[src/rtl/seq_shift_add_multiplier.sv]
`timescale 1ns/1ps
// seq_shift_add_multiplier
//   Sequential shift-and-add multiplier with a start/ready handshake.
//   Operands are converted to magnitudes at accept. One multiplier bit is
//   consumed per clock, and the sign is applied to the accumulated magnitude
//   product in a final fix-up cycle. The product is held in a result register
//   until the next completion.
//
// Ports
//   clk          clock, all state changes on posedge
//   rst          synchronous active-high reset; aborts any multiply, clears out
//   start        request; accepted on an edge where ready=1
//   signed_mode  1 = operands/product are two's complement (sampled at accept)
//   in1          multiplier operand, WIDTH bits (sampled at accept)
//   in2          multiplicand operand, WIDTH bits (sampled at accept)
//   ready        high in IDLE and DONE
//   done         one-cycle pulse, out is new while high
//   out          2*WIDTH-bit product register
module seq_shift_add_multiplier #(
  parameter int WIDTH      = 8,
  parameter bit EARLY_EXIT = 1'b0
) (
  input  logic                 clk,
  input  logic                 rst,
  input  logic                 start,
  input  logic                 signed_mode,
  input  logic [WIDTH-1:0]     in1,
  input  logic [WIDTH-1:0]     in2,
  output logic                 ready,
  output logic                 done,
  output logic [2*WIDTH-1:0]   out
);

  localparam int PW = 2 * WIDTH;
  localparam int CW = $clog2(WIDTH);
  localparam logic [CW-1:0] LAST_STEP = CW'(WIDTH - 1);

  typedef enum logic [1:0] {
    S_IDLE,
    S_RUN,
    S_FIX,
    S_DONE
  } state_t;

  // Magnitude of an operand. For the most-negative value, -v wraps to the same
  // bit pattern, which read unsigned is exactly 2^(WIDTH-1).
  function automatic logic [WIDTH-1:0] magnitude(input logic signed [WIDTH-1:0] v,
                                                 input logic is_signed);
    logic signed [WIDTH-1:0] m;
    m = (is_signed && (v < 0)) ? -v : v;
    return m;
  endfunction

  // Two's complement negation of the magnitude product when the signs differ.
  function automatic logic [PW-1:0] apply_sign(input logic [PW-1:0] mag,
                                               input logic negate);
    logic signed [PW-1:0] s;
    s = $signed(mag);
    return negate ? -s : s;
  endfunction

  state_t              state_q, state_d;
  logic [PW-1:0]       mcand_q, mcand_d;
  logic [WIDTH-1:0]    mplier_q, mplier_d;
  logic [PW-1:0]       acc_q, acc_d;
  logic [CW-1:0]       count_q, count_d;
  logic                neg_q, neg_d;
  logic [PW-1:0]       out_q, out_d;

  always_comb begin
    state_d  = state_q;
    mcand_d  = mcand_q;
    mplier_d = mplier_q;
    acc_d    = acc_q;
    count_d  = count_q;
    neg_d    = neg_q;
    out_d    = out_q;
    ready    = 1'b0;
    done     = 1'b0;

    case (state_q)
      S_IDLE: begin
        ready = 1'b1;
      end

      // iteration: one multiplier bit per clock
      S_RUN: begin
        if (mplier_q[0]) begin
          acc_d = acc_q + mcand_q;
        end
        mplier_d = mplier_q >> 1;
        mcand_d  = mcand_q << 1;
        if ((count_q == LAST_STEP) || (EARLY_EXIT && (mplier_d == '0))) begin
          count_d = '0;
          state_d = S_FIX;
        end else begin
          count_d = count_q + CW'(1);
        end
      end

      // sign fix-up into the held result register
      S_FIX: begin
        out_d   = apply_sign(acc_q, neg_q);
        state_d = S_DONE;
      end

      S_DONE: begin
        ready   = 1'b1;
        done    = 1'b1;
        state_d = S_IDLE;
      end

      default: begin
        state_d = S_IDLE;
      end
    endcase

    // accept: identical load from IDLE and from DONE (back-to-back)
    if (ready && start) begin
      mcand_d  = {{WIDTH{1'b0}}, magnitude($signed(in2), signed_mode)};
      mplier_d = magnitude($signed(in1), signed_mode);
      neg_d    = signed_mode & (in1[WIDTH-1] ^ in2[WIDTH-1]);
      acc_d    = '0;
      count_d  = '0;
      state_d  = S_RUN;
    end
  end

  always_ff @(posedge clk) begin
    if (rst) begin
      state_q  <= S_IDLE;
      mcand_q  <= '0;
      mplier_q <= '0;
      acc_q    <= '0;
      count_q  <= '0;
      neg_q    <= 1'b0;
      out_q    <= '0;
    end else begin
      state_q  <= state_d;
      mcand_q  <= mcand_d;
      mplier_q <= mplier_d;
      acc_q    <= acc_d;
      count_q  <= count_d;
      neg_q    <= neg_d;
      out_q    <= out_d;
    end
  end

  assign out = out_q;

endmodule

[config.mk]
export PLATFORM = ihp-sg13g2
export DESIGN_NAME = seq_shift_add_multiplier
export DESIGN_NICKNAME = d
export VERILOG_FILES = /design/src/rtl/seq_shift_add_multiplier.sv
export SDC_FILE = /design/constraint.sdc
export NUM_CORES = 1
export LEC_CHECK = 0
export ABC_AREA = 1
export BUFFER_PORTS_ARGS = -buffer_cell sg13g2_buf_4
export CORE_MARGIN = 20
export CORE_UTILIZATION = 45
export CTS_CLUSTER_DIAMETER = 40
export CTS_CLUSTER_SIZE = 7
export DETAILED_ROUTE_END_ITERATION = 8
export PLACE_DENSITY = 0.66
export SYNTH_ARGS = -nofsm -noshare
export SYNTH_HDL_FRONTEND = slang
export SYNTH_SLANG_ARGS = --single-unit
export TNS_END_PERCENT = 5
[constraint.sdc]
create_clock -name clk -period 1.7 [get_ports clk]
set_clock_uncertainty 0.2 [all_clocks]
set_input_delay 0.51 -clock clk [delete_from_list [all_inputs] [get_ports clk]]
set_output_delay 0.51 -clock clk [all_outputs]
set_load 0.01 [all_outputs]
* Word level (Yosys, flattened, before mapping)
Cells that the tools add are included.
Widths: inputs -> output; s select.
** Operators by class
- Add/subtract/negate cells :: 5
- Multipliers :: 0
- Divide/modulo/power cells :: 0
- Magnitude comparators :: 2
- Eq/ne operators :: 6
- Shift operators :: 0
- Muxes and demuxes :: 13
- Bitwise gates (word level) :: 2
- Reduce and logical (&&, ||, !) cells :: 12
** Operators by type and width (number)
- $mux 8 :: 6
- $add 16x16->16 :: 1
- $lt 8x1->1 const B :: 2
- $mux 16 :: 1
- $neg 16->16 :: 1
- $neg 8->8 :: 2
- $pmux 2 s3 :: 1
- $reduce_and 2->1 :: 3
- $eq 2x2->1 const B :: 2
- $reduce_bool 4->1 :: 1
- $reduce_or 2->1 :: 2
- $add 3x1->3 const B :: 1
- $eq 3x3->1 const B :: 1
- $logic_and 1x1->1 :: 3
- $mux 1 :: 3
- $mux 3 :: 1
- $ne 3x3->1 const B :: 1
- $reduce_bool 3->1 :: 1
- $eq 2x1->1 const B :: 1
- $logic_not 2->1 :: 1
- $mux 2 :: 1
- $ne 2x2->1 const B :: 1
- $reduce_bool 2->1 :: 1
- $and 1x1->1 :: 1
- $xor 1x1->1 :: 1
** Storage, ports and cells
- Flip-flop bits (word level) :: 62
- Latch bits :: 0
- RAM bits :: 0
- Memory bits (read-only) :: 0
- Output and inout port bits :: 18
- Logic and storage cells :: 49
- Memories :: 0

* Logic depth before layout (Yosys ltp)
Gate-level depths: netlist (run 1).
- Depth in word-level cells :: 6
- Depth in mapped cells :: 20
- Mapped depth without buffers :: 20

* Worst setup path before layout (run 1)
OpenSTA, ideal clock, no wires.
- Kind :: register -> register
- Start :: register acc_q[1]
- End :: register out_q[15], in the netlist out[15]
- Data arrival time :: 1.380 ns
- Data required time :: 1.378 ns
- Path slack :: -0.002 ns
- Cell stages (with the launch flop) :: 15
- Cells stage by stage :: dfrbpq_1 > inv_4 > nand3_1 > nand2b_2 > nor3_2 > nand3_1 > nand2b_2 > nor2_2 > inv_2 > nor3_2 > nand2b_2 > o21ai_1 > o21ai_1 > xnor2_1 > a21oi_2
** Between the ends
- Longest elaborated chain between the ends :: 2
** RTL lines
- start, declared :: RTL line 65 : logic [PW-1:0] acc_q, acc_d;
- start signal, assigned :: RTL line 134 : acc_q <= '0;
- start signal, assigned :: RTL line 142 : acc_q <= acc_d;
- $neg 16->16 :: RTL line 59 : return negate ? -s : s;
- $mux 16 :: RTL line 59
- end signal, assigned :: RTL line 145 : out_q <= out_d;
- end, declared :: RTL line 68 : logic [PW-1:0] out_q, out_d;
No other way between the ends.
A chain may end at the register's enable or synchronous reset.

* Worst setup path after layout (run 1)
Ends and elaborated chain as after synthesis.

==> impl_results.md, run 1 <==
* Die W at 163.3 microns
* Register area share after synthesis at between 40 and 50%
* Core Footprint at about 0.014 sq mm
* Compound-Gate Fraction of Synth Area at a little under a fifth
* Sw Pwr at 0.0005905 W
* Hpwl dp at approximately 9400 microns
* Most frequent cells in the layout: nand2_1, buf_1, a21oi_1, tiehi, dfrbpq_1
* Clk pin slew, worst setup/hold paths at 30 ps
* Total leakage power at around 400 nW
* Worst Hold End: mplier_q[2]
* R2r worst-path depth at 14
* Final hold vios at 0
* H-Tree Level Count at 4
* Gp weighted congestion at 0.5239
* Final setup margin at -65.04 ps
* CTS tree: done
* Max stage delay on crit path at around 200 ps
* Comb pwr share at approximately 7.9%
* Initial Util at a little under half
* DIE HEIGHT at ~160 microns
* Unrepaired setup endpoints after global routing: yes
* Crit path kind: reg -> reg
* Highest Clock Rate at 566.6 MHz
* HP Start: mplier_q[2]
* Worst-Skew Late Latency at approximately 330 ps
* Status: complete, but fails checks
* Part of the power in registers at 59.6%
* Die area at approximately 0.027 sq mm
* CTS Hold Buffers Added at 0
* Post-synth top flop: dfrbpq_1
* Slowest CP cell: dfrbpq_2
* Number of max-cap violations at 0
* All-Layer GR Usage at 6.417%
* Synth cell types at 26
* Worst VDD drop at between 0.007 and 0.008 V
* Metal3 routed WL at about 5300 microns
* Clock root buffer: buf_4
* Routed Antenna Nets at 0
* Routed WL at ~12,000 microns
* Residual DRC at 0
* Vias per std cell at about 5
* Worst reg2reg setup slack at -70 ps
* Nets at roughly 680
* Port-buffer cells at 37
* Synth warnings at 1
* FF-to-FF End: out[15]
* Via total after detailed routing at ~3,400
* Worst hold stages at 2
* # rows at 31
* Main combinational cell family by area after synthesis: simple AND/OR/NAND/NOR gates
* Cts bufs inserted at 17
* Worst endpoint required time at ~1700 ps
* Syn avg cell area at roughly 14 sq um
* Num ports at 38
* Setup violations, final at 4
* Startpoint Class: register
* Routed wl Metal4 at between 200 and 300 microns
* CP bufs+invs at 2
* Failing checks: max-fanout violations, negative setup slack
* FF+latch area at 0.003046 sq mm
* Sw Ratio at 17.16%
* Area share of and/or/nand/nor cells after synthesis at 20.96%
* CP max FO at 4
* First-pass DRT Iterations at 4
* Final hold slack at 106.3 ps
* Largest net degree at the start of global routing at 17
* TAP cells at 0
* Final global-route overflow total at 0
* First-pass GRT wire length at between 15,000 and 20,000 microns
* Starting DRT DRC Count at 136
* Critical R2R Launch: acc_q[1]
* Synth Cell Area at 0.006840 sq mm
* Fillcell total at a little over 800
* Tmin final at 1765 ps
* Internal at 0.002850 W
* Xor and xnor area share after synthesis at under 10%
* Crit end category: register
* Vias in the first global route at ~3,500
* Clk network pwr share at 32.6%
* Diode count at 0
* Share of layout cells above drive strength 1 at 14.26%
* Crit path max-delay family: simple AND/OR/NAND/NOR gates
* Number of antenna violations at the first check in global routing at 0
* Syn Inst Count at just under 500
* Worst min path class: reg -> reg
* Final period util at 103.8%
* Mux contribution to synthesized area at 0%
* Area delta synth->final at 25.97%
* Slew Viols, Final at 0
* Synthesis-stage register bit count at 62
* Most common cell after layout, fill and taps aside: nand2_1
* Max clock buf depth at 2
* Power Dens Cells at roughly 400 mW/mm^2
* Routed WL per cell at roughly 18 microns
* Wl on Metal2 at just over 6000 microns
* Crit-path most repeated cell: nand2b_2
* Arrival time at the worst endpoint at roughly 1800 ps
* Worst path cell trace: inv_4 > nand3_1 > nand2b_2 > nor3_2 > nand3_1 > nand2b_2 > nor2_2 > inv_2 > nor3_2 > nand2b_2 > o21ai_1 > o21ai_1 > xnor2_1 > a21oi_2
* Clock sink count at 62
* Relative slew margins at between 80% and 90%
* Final core area utilization at 59.84%
* Multi-input gate area at ~0.0033 sq mm
* Worst slew pin tran at about 260 ps
* Max-fanout violation count at 1
[logic make-up (layout without fill, tap and decap cells)]
logic type / Yosys count / count (layout)
simple gates: 175 / 175
other cells: 1 / 62
buf+inv: 79 / 184
xor+xnor: 40 / 40
compound gates: 136 / 136
flops: 62 / 62
[layer usage]
layer	share of wire, %	global-route usage [%]
Metal3	45	10.66
Metal2	52	15.56
Metal4	2.4	0
Metal5	0	0
[state kept, by name (all words and copies together), names as in the netlist]
signal	flops
neg_q	1
mcand_q	16
out	16
mplier_q	8
count_q	3
state_q	2
acc_q	16
[layout make-up]
| class | count | area share (%) |
|---|---|---|
| inverters | 59 | 3.959 |
| clock buffers | 17 | 4.548 |
| tie cells | 62 | 5.222 |
| flip-flops and latches | 62 | 35.35 |
| multi-input cells | 351 | 38.53 |
| clock inverters | 2 | 0.1263 |
| repair buffers | 106 | 12.26 |
[Yosys cell counts (4+ instances only)]
library cell  number  share of area, %
inv_2              5              0.53
a21o_1            10               1.9
inv_1             52               4.1
nand2_2           13               2.1
nor2_1            30               3.2
xnor2_1           32               6.8
nand2b_2           4              0.85
nand2_1           90               9.5
o21ai_1           55               7.3
xor2_1             8               1.7
dfrbpq_1          62                44
a21oi_1           65               8.6
nand2b_1           8               1.1
or2_1              4              0.53
nand3_1           17               2.3
buf_1             20               2.1
[timing repair]
action	in CTS	in global routing
gates resized for setup	6	2
pin swaps	1	1
setup buffers	1	0
setup endpoints to repair	5	10
[stage by stage]
step                setup TNS, ps  power [W]  setup slack (ps)  area [sq um]  std cells
finish                     -208.9   0.003441            -65.04          8617        659
global route                -1314   0.003577            -281.5          8617        659
CTS                        -202.9   0.003471            -74.54          8611        659
detailed placement         -260.6   0.002334            -86.47          8187        639
global placement           -41.00   0.002328            -17.95          8187        639
floorplan                  -2.378   0.002240            -2.378          7283        554
[tightest hold or removal path, delay by kind of cell, from the launching register on]
kind / cells / cell delay (ps)
compound gates: 1 / 60
simple gates: 1 / 40
flops: 1 / 170
[power groups by stage]
stage	sequential (W)	combinational (W)	clock, W
after CTS	0.00205	0.000269	0.00115
after global routing	0.00205	0.000308	0.00122
after global placement	0.00207	0.000262	0
after floorplan	0.00206	0.000180	0
final	0.00205	0.000270	0.00112
after detailed placement	0.00207	0.000267	0
[worst max-delay path by stage]
stage              from         to  slack (ps)  cells after the start
2_1_floorplan  acc_q[1]    out[15]          -2                     14
3_3_place_gp   acc_q[2]    out[14]         -20                     14
3_5_place_dp   acc_q[1]  acc_q[15]         -90                     20
4_1_cts        acc_q[2]    out[15]         -70                     14
5_1_grt        acc_q[2]    out[14]        -280                     14
6_report       acc_q[1]    out[15]         -70                     14
Note: power is estimated with default switching activity, not from simulation.
==> run 2: changes to the inputs <==
ABC_AREA = not set   (was 1)
CORE_UTILIZATION = 52   (was 45)
PLACE_DENSITY = 0.74   (was 0.66)
==> run 2 against run 1 <==
The run still ends with max-fanout violations, negative setup slack unresolved. First-iteration DRC count increased by 40%. Utilization grew 5.1 points. Sequential power hardly changed. Final area up 8.1%. Global-route usage increased by 0.84 points. Combinational power is 14% lower. Largest cell class unchanged. Sequential share of layout area is 2.6 points lower. Worst setup slack got worse by 270 ps. Worst hold slack gained 5.4 ps. Critical path depth decreased by 3.
==> impl_results.md, run 2 <==
* Worst min path class: reg -> reg
* Final core area utilization at 64.93% (+5.1 points)
* Crit end category: register
* Routed WL at 13,470 microns (+15%)
* Max clock buf depth at 2 (unchanged)
* Highest Clock Rate at 490.8 MHz (-13%)
* Largest net degree at the start of global routing at 17 (unchanged)
* Worst VDD drop at 0.009048 V (+27%)
* Final period util at 119.9% (+16 points)
* Port-buffer cells at 37 (unchanged)
* CTS Hold Buffers Added at 0 (unchanged)
* Arrival time at the worst endpoint at 2050 ps (+280 ps)
* Gp weighted congestion at 0.5382 (+2.7%)
* Num ports at 38 (unchanged)
* # rows at 31 (unchanged)
* Nets at 711 (+4.7%)
* Final setup margin at -337.6 ps (-272.6 ps)
* All-Layer GR Usage at 7.259% (+0.84 points)
* Clock root buffer: buf_4
* Max-fanout violation count at 1 (unchanged)
* Syn avg cell area at 14.74 sq um (+6.2%)
* Cts bufs inserted at 17 (unchanged)
* Synthesis-stage register bit count at 62 (unchanged)
* Cell accounting for the most synthesized area: dfrbpq_1
* CTS tree: done
* Worst slew pin tran at 238.7 ps (-19.13 ps)
* CP max FO at 5 (+1)
* Total leakage power at 358.8 nW (-11%)
* Hpwl dp at 10,480 microns (+11%)
* First-pass DRT Iterations at 4 (unchanged)
* Worst-Skew Late Latency at 330 ps (about the same)
* H-Tree Level Count at 4 (unchanged)
* Share of layout cells above drive strength 1 at 14.81% (+0.55 points)
* Crit path kind: reg -> reg
* Synth Cell Area at 0.007811 sq mm (+14%)
* Final hold vios at 0 (unchanged)
* Worst endpoint required time at 1710 ps (about the same)
* Slew Viols, Final at 0 (unchanged)
* Dpl cells at 669 (+4.7%)
* Synth warnings at 1 (unchanged)
* Register area share after synthesis at 38.89% (-5.5 points)
* Ranking of synthesized cells by area: dfrbpq_1, nor2_1, xnor2_1
* Initial Util at 54.46% (+7.0 points)
* TAP cells at 0 (unchanged)
* Area delta synth->final at 19.23%
* Pre-CTS setup slack at -281.0 ps (-194.5 ps)
* Vias in the first global route at 3,739 (+8.3%)
* Most frequent cells in the layout: nor2_1, buf_1, nand2_1, tiehi, dfrbpq_1
* DIE HEIGHT at 162.6 microns (-0.45%)
* Non-filler instance count after layout at 702 (+6.5%)
* Tmin final at 2038 ps (+272.6 ps)
* Routed Antenna Nets at 0 (unchanged)
* Starting DRT DRC Count at 190 (+40%)
* Core Footprint at 0.01434 sq mm (-0.39%)
* Die area at 0.02643 sq mm (-0.89%)
* Synth cell types at 39 (+50%)
* Post-synth top flop: dfrbpq_1
* Most common cell after layout, fill and taps aside: nor2_1
* Startpoint Class: register
* Power Dens Cells at 375.0 mW/mm^2 (-6.1%)
* Setup violations, final at 11 (+7)
* Fillcell total at 756 (-7.0%)
* Clk pin slew, worst setup/hold paths at 30 ps (about the same)
* Diode count at 0 (unchanged)
* Number of max-cap violations at 0 (unchanged)
* Clock sink count at 62 (unchanged)
* Failing checks: max-fanout violations, negative setup slack
* Syn Inst Count at 530 (+7.5%)
* Number of antenna violations at the first check in global routing at 0 (unchanged)
* Routed WL per cell at 19.19 microns (+8.1%)
* Status: complete, but fails checks
* First-pass GRT wire length at 22,540 microns (+14%)
* Relative slew margins at 90.48% (+0.76 points)
* Via total after detailed routing at 3,773 (+12%)
* Die W at 162.6 microns (-0.45%)
* Most common cell in the netlist: nor2_1
* Vias per std cell at 5.375 (+5.2%)
* Residual DRC at 0 (unchanged)
* Commonest cells in the netlist: nor2_1, nand2_1, dfrbpq_1
* Post-synth top area share at 38.89% (-5.5 points)
* Unrepaired setup endpoints after global routing: yes
* Final global-route overflow total at 0 (unchanged)
[run 2: timing repair]
| item | 4_1_cts | 5_1_grt |
|---|---|---|
| endpoints found under the hold margin | 0 | 0 |
| setup endpoints to repair | 12 | 18 |
| pin swaps | 8 | 6 |
| setup buffers | 2 | 1 |
| gates resized for setup | 11 | 10 |
[run 2: through the flow]
stage / cell area [sq um] / setup TNS (ps) / power [W] / hold slack [ps]
2_1_floorplan: 8259 / -797.1 / 0.002208 / 79.17
4_1_cts: 9253 / -1549 / 0.003511 / 108.6
3_5_place_dp: 8680 / -1606 / 0.002274 / 103.3
6_report: 9313 / -1990 / 0.003492 / 111.7
5_1_grt: 9313 / -3339 / 0.003601 / 97.97
3_3_place_gp: 8680 / -893.7 / 0.002265 / 93.94
[run 2: area by class of cell]
class	instances	area [sq um]	share of cell area [%]
multi-input cells	403	3955	42.47
flip-flops and latches	62	3046	32.71
repair buffers	130	1297	13.93
clock buffers	28	471.7	5.065
tie cells	62	450.0	4.831
inverters	15	81.65	0.8767
clock inverters	2	10.89	0.1169
[run 2: critical path, stage by stage, from the launching register on]
cell,delay [ps]
dfrbpq_2,200
a221oi_1,200
o21ai_1,100
and4_2,120
a21o_2,140
a22oi_1,160
a221oi_1,90
nor4_1,150
a221oi_1,140
or4_1,220
a21o_1,130
a21oi_2,60
[run 2: kinds of logic after synthesis]
family / share of synthesized area (%)
DFF: 38.89
buffers and inverters: 11.41
other: 0.09292
muxes: 0.4646
AOI/OAI and AO/OA: 11.29
xor gates and xnor gates: 10.59
and+or+nand+nor: 27.27
[run 2: report_power, final]
group	switching, W	internal (W)
sequential	0.0000167	0.00201
combinational	0.000136	0.0000960
clock	0.000447	0.000784
total	0.000599	0.00289
[run 2: path summary, 6_finish.rpt]
path	startpoint	end	slack, ps	depth (start not counted)
worst max-delay path	acc_q[4]	acc_q[15]	-340	11
worst min-delay path	out[0]	out[0]	110	2
worst max register to register	acc_q[4]	acc_q[15]	-340	11
worst min register to register	out[0]	out[0]	110	2
[run 2: layer usage]
layer   up-vias  wire (microns)  part of all wire [%]  GRT usage [%]
Metal5        -               0                     0              0
Metal4        0             305                   2.3              0
Metal3       57            5271                    39          10.34
Metal2     1670            7894                    59          19.85
Metal1     2046               -                     -              -
==> run 3: changes to the inputs <==
CELL_PAD_IN_SITES_DETAIL_PLACEMENT = 2   (was not set)
CELL_PAD_IN_SITES_GLOBAL_PLACEMENT = 2   (was not set)
CORE_UTILIZATION = 36   (was 52)
PLACE_DENSITY = 0.77   (was 0.74)
==> run 3 against run 2 <==
The run still ends with max-fanout violations, negative setup slack unresolved. Combinational power grew 8.6%. Final area grew 6.4%. Power grew 26%. Sequential power about the same. Sequential share of layout area down 1.9 points. Utilization fell by 18 points. Final cell count grew 4.4%. Global-route usage up 0.081 points. Sequential cell count is the same.
==> impl_results.md, run 3 (synthesis results as in run 2) <==
* Status: complete, but fails checks
* Failing checks: max-fanout violations, negative setup slack
* Final period util at 133.6% (+14 points)
* Tmin final at 2272 ps (+234.3 ps)
* Via total after detailed routing at 3,967 (+5.1%)
* Power Dens Cells at 443.6 mW/mm^2 (+18%)
* Worst hold stages at 2 (unchanged)
* Total leakage power at 737.4 nW (+110%)
* Core Footprint at 0.02110 sq mm (+47%)
* # rows at 38 (+23%)
* Max-fanout violation count at 1 (unchanged)
* Cts bufs inserted at 17 (unchanged)
* Arrival time at the worst endpoint at 2240 ps (+190 ps)
* Vias per std cell at 5.412 (+0.70%)
* Final setup margin at -572.0 ps (-234.3 ps)
* Clock root buffer: buf_8
* CTS tree: done
* Area delta synth->final at 26.85%
* HP Start: out[0]
* CTS Hold Buffers Added at 0 (unchanged)
* First-pass DRT Iterations at 4 (unchanged)
* Worst min path class: reg -> reg
* Setup violations, final at 17 (+6)
* Nets at 740 (+4.1%)
* Share of layout cells above drive strength 1 at 15.14% (+0.33 points)
* Number of max-cap violations at 0 (unchanged)
* Crit end category: register
* Most frequent cells in the layout: buf_1, nor2_1, nand2_1, tiehi, dfrbpq_1
* Worst endpoint required time at 1670 ps (-40 ps)
* Highest Clock Rate at 440.2 MHz (-10%)
* Die area at 0.03508 sq mm (+33%)
* Worst Hold End: out[0]
* Top Metal Used: Metal4
* FF-to-FF End: acc_q[15]
* Unrepaired setup endpoints after global routing: yes
* TAP cells at 0 (unchanged)
* Vias in the first global route at 4,374 (+17%)
* Worst slew pin tran at 281.4 ps (+42.74 ps)
* Final global-route overflow total at 0 (unchanged)
* Hpwl dp at 13,210 microns (+26%)
* Residual DRC at 0 (unchanged)
* DIE HEIGHT at 187.3 microns (+15%)
* Slew Viols, Final at 0 (unchanged)
* Largest net degree at the start of global routing at 17 (unchanged)
* Final hold vios at 0 (unchanged)
* Critical R2R Launch: acc_q[0]
* Clock sink count at 62 (unchanged)
* H-Tree Level Count at 4 (unchanged)
* Startpoint Class: register
* Diode count at 0 (unchanged)
* R2r worst-path depth at 12 (+1)
* Max clock buf depth at 2 (unchanged)
* Final hold slack at 115.7 ps (+3.987 ps)
* Number of antenna violations at the first check in global routing at 0 (unchanged)
* Initial Util at 37.02% (-17 points)
* Final core area utilization at 46.96% (-18 points)
* Post-Route Setup TNS at -5331 ps (-3342 ps)
* Num ports at 38 (unchanged)
* Starting DRT DRC Count at 175 (-7.9%)
* Worst VDD drop at 0.02004 V (+120%)
* Clk pin slew, worst setup/hold paths at 30 ps (about the same)
* Fillcell total at 1,422 (+88%)
* CP max FO at 3 (-2)
* Relative slew margins at 88.78% (-1.7 points)
* Routed WL at 18,740 microns (+39%)
* Metal3 routed WL at 6957 microns (+32%)
* Routed Antenna Nets at 0 (unchanged)
* Most common cell after layout, fill and taps aside: buf_1
* Gp weighted congestion at 0.5124 (-4.8%)
* Port-buffer cells at 37 (unchanged)
* Routed wl Metal4 at 202 microns (-34%)
* All-Layer GR Usage at 7.340% (+0.081 points)
* Die W at 187.3 microns (+15%)
* Routed WL per cell at 25.57 microns (+33%)
* Wl on Metal2 at 11,580 microns (+47%)
* First-pass GRT wire length at 29,760 microns (+32%)
* Worst reg2reg setup slack at -570 ps (-230 ps)
* Worst-Skew Late Latency at 300 ps (-30 ps)
* Crit path kind: reg -> reg
[run 3: worst max path at each step]
stage | to | from | cells after the start
after floorplan | acc_q[14] | mcand_q[4] | 13
after global placement | acc_q[15] | mcand_q[4] | 11
after detailed placement | acc_q[15] | mcand_q[1] | 12
after CTS | acc_q[15] | acc_q[1] | 12
after global routing | acc_q[15] | acc_q[0] | 12
final | acc_q[15] | acc_q[0] | 12
[run 3: critical path, stage by stage (launching register included)]
cell	delay, ps
dfrbpq_1	190
a22oi_1	150
o21ai_1	180
and4_2	210
a21o_2	130
a22oi_1	120
a221oi_1	170
nor4_2	80
a221oi_1	240
or4_1	170
buf_1	70
nand3_1	120
a21oi_2	110
[run 3: repair_timing]
action / 4_1_cts / 5_1_grt
pin swaps: 12 / 11
setup buffers: 23 / 0
endpoints found under the setup margin: 14 / 22
gates cloned: 0 / 0
resized for setup: 14 / 13
[run 3: per-layer routing]
metal / GRT usage [%] / vias to the layer above
Metal1: - / 2106
Metal4: 0.1135 / 0
Metal2: 20.35 / 1824
Metal3: 10.12 / 37
Metal5: 0 / -
[run 3: metrics by stage]
step | total power [W] | instances | worst slack [ps] | area (sq um)
2_1_floorplan | 0.002208 | 591 | -241.4 | 8259
3_3_place_gp | 0.002282 | 678 | -228.2 | 8769
3_5_place_dp | 0.002292 | 678 | -354.8 | 8769
4_1_cts | 0.004419 | 733 | -387.0 | 9850
5_1_grt | 0.004532 | 733 | -648.8 | 9908
6_report | 0.004395 | 733 | -572.0 | 9908
[run 3: layout make-up]
type | count | area [sq um] | area share, %
multi-input cells | 403 | 3955 | 39.92
inverters | 15 | 81.65 | 0.8240
clock buffers | 30 | 843.7 | 8.515
flip-flops and latches | 62 | 3048 | 30.76
tie cells | 62 | 450.0 | 4.541
repair buffers | 159 | 1519 | 15.33
clock inverters | 2 | 10.89 | 0.1099
[run 3: report_power, final]
part / switching [W] / internal (W)
logic: 0.000150 / 0.000102
clock network: 0.000612 / 0.00150
registers: 0.0000186 / 0.00202
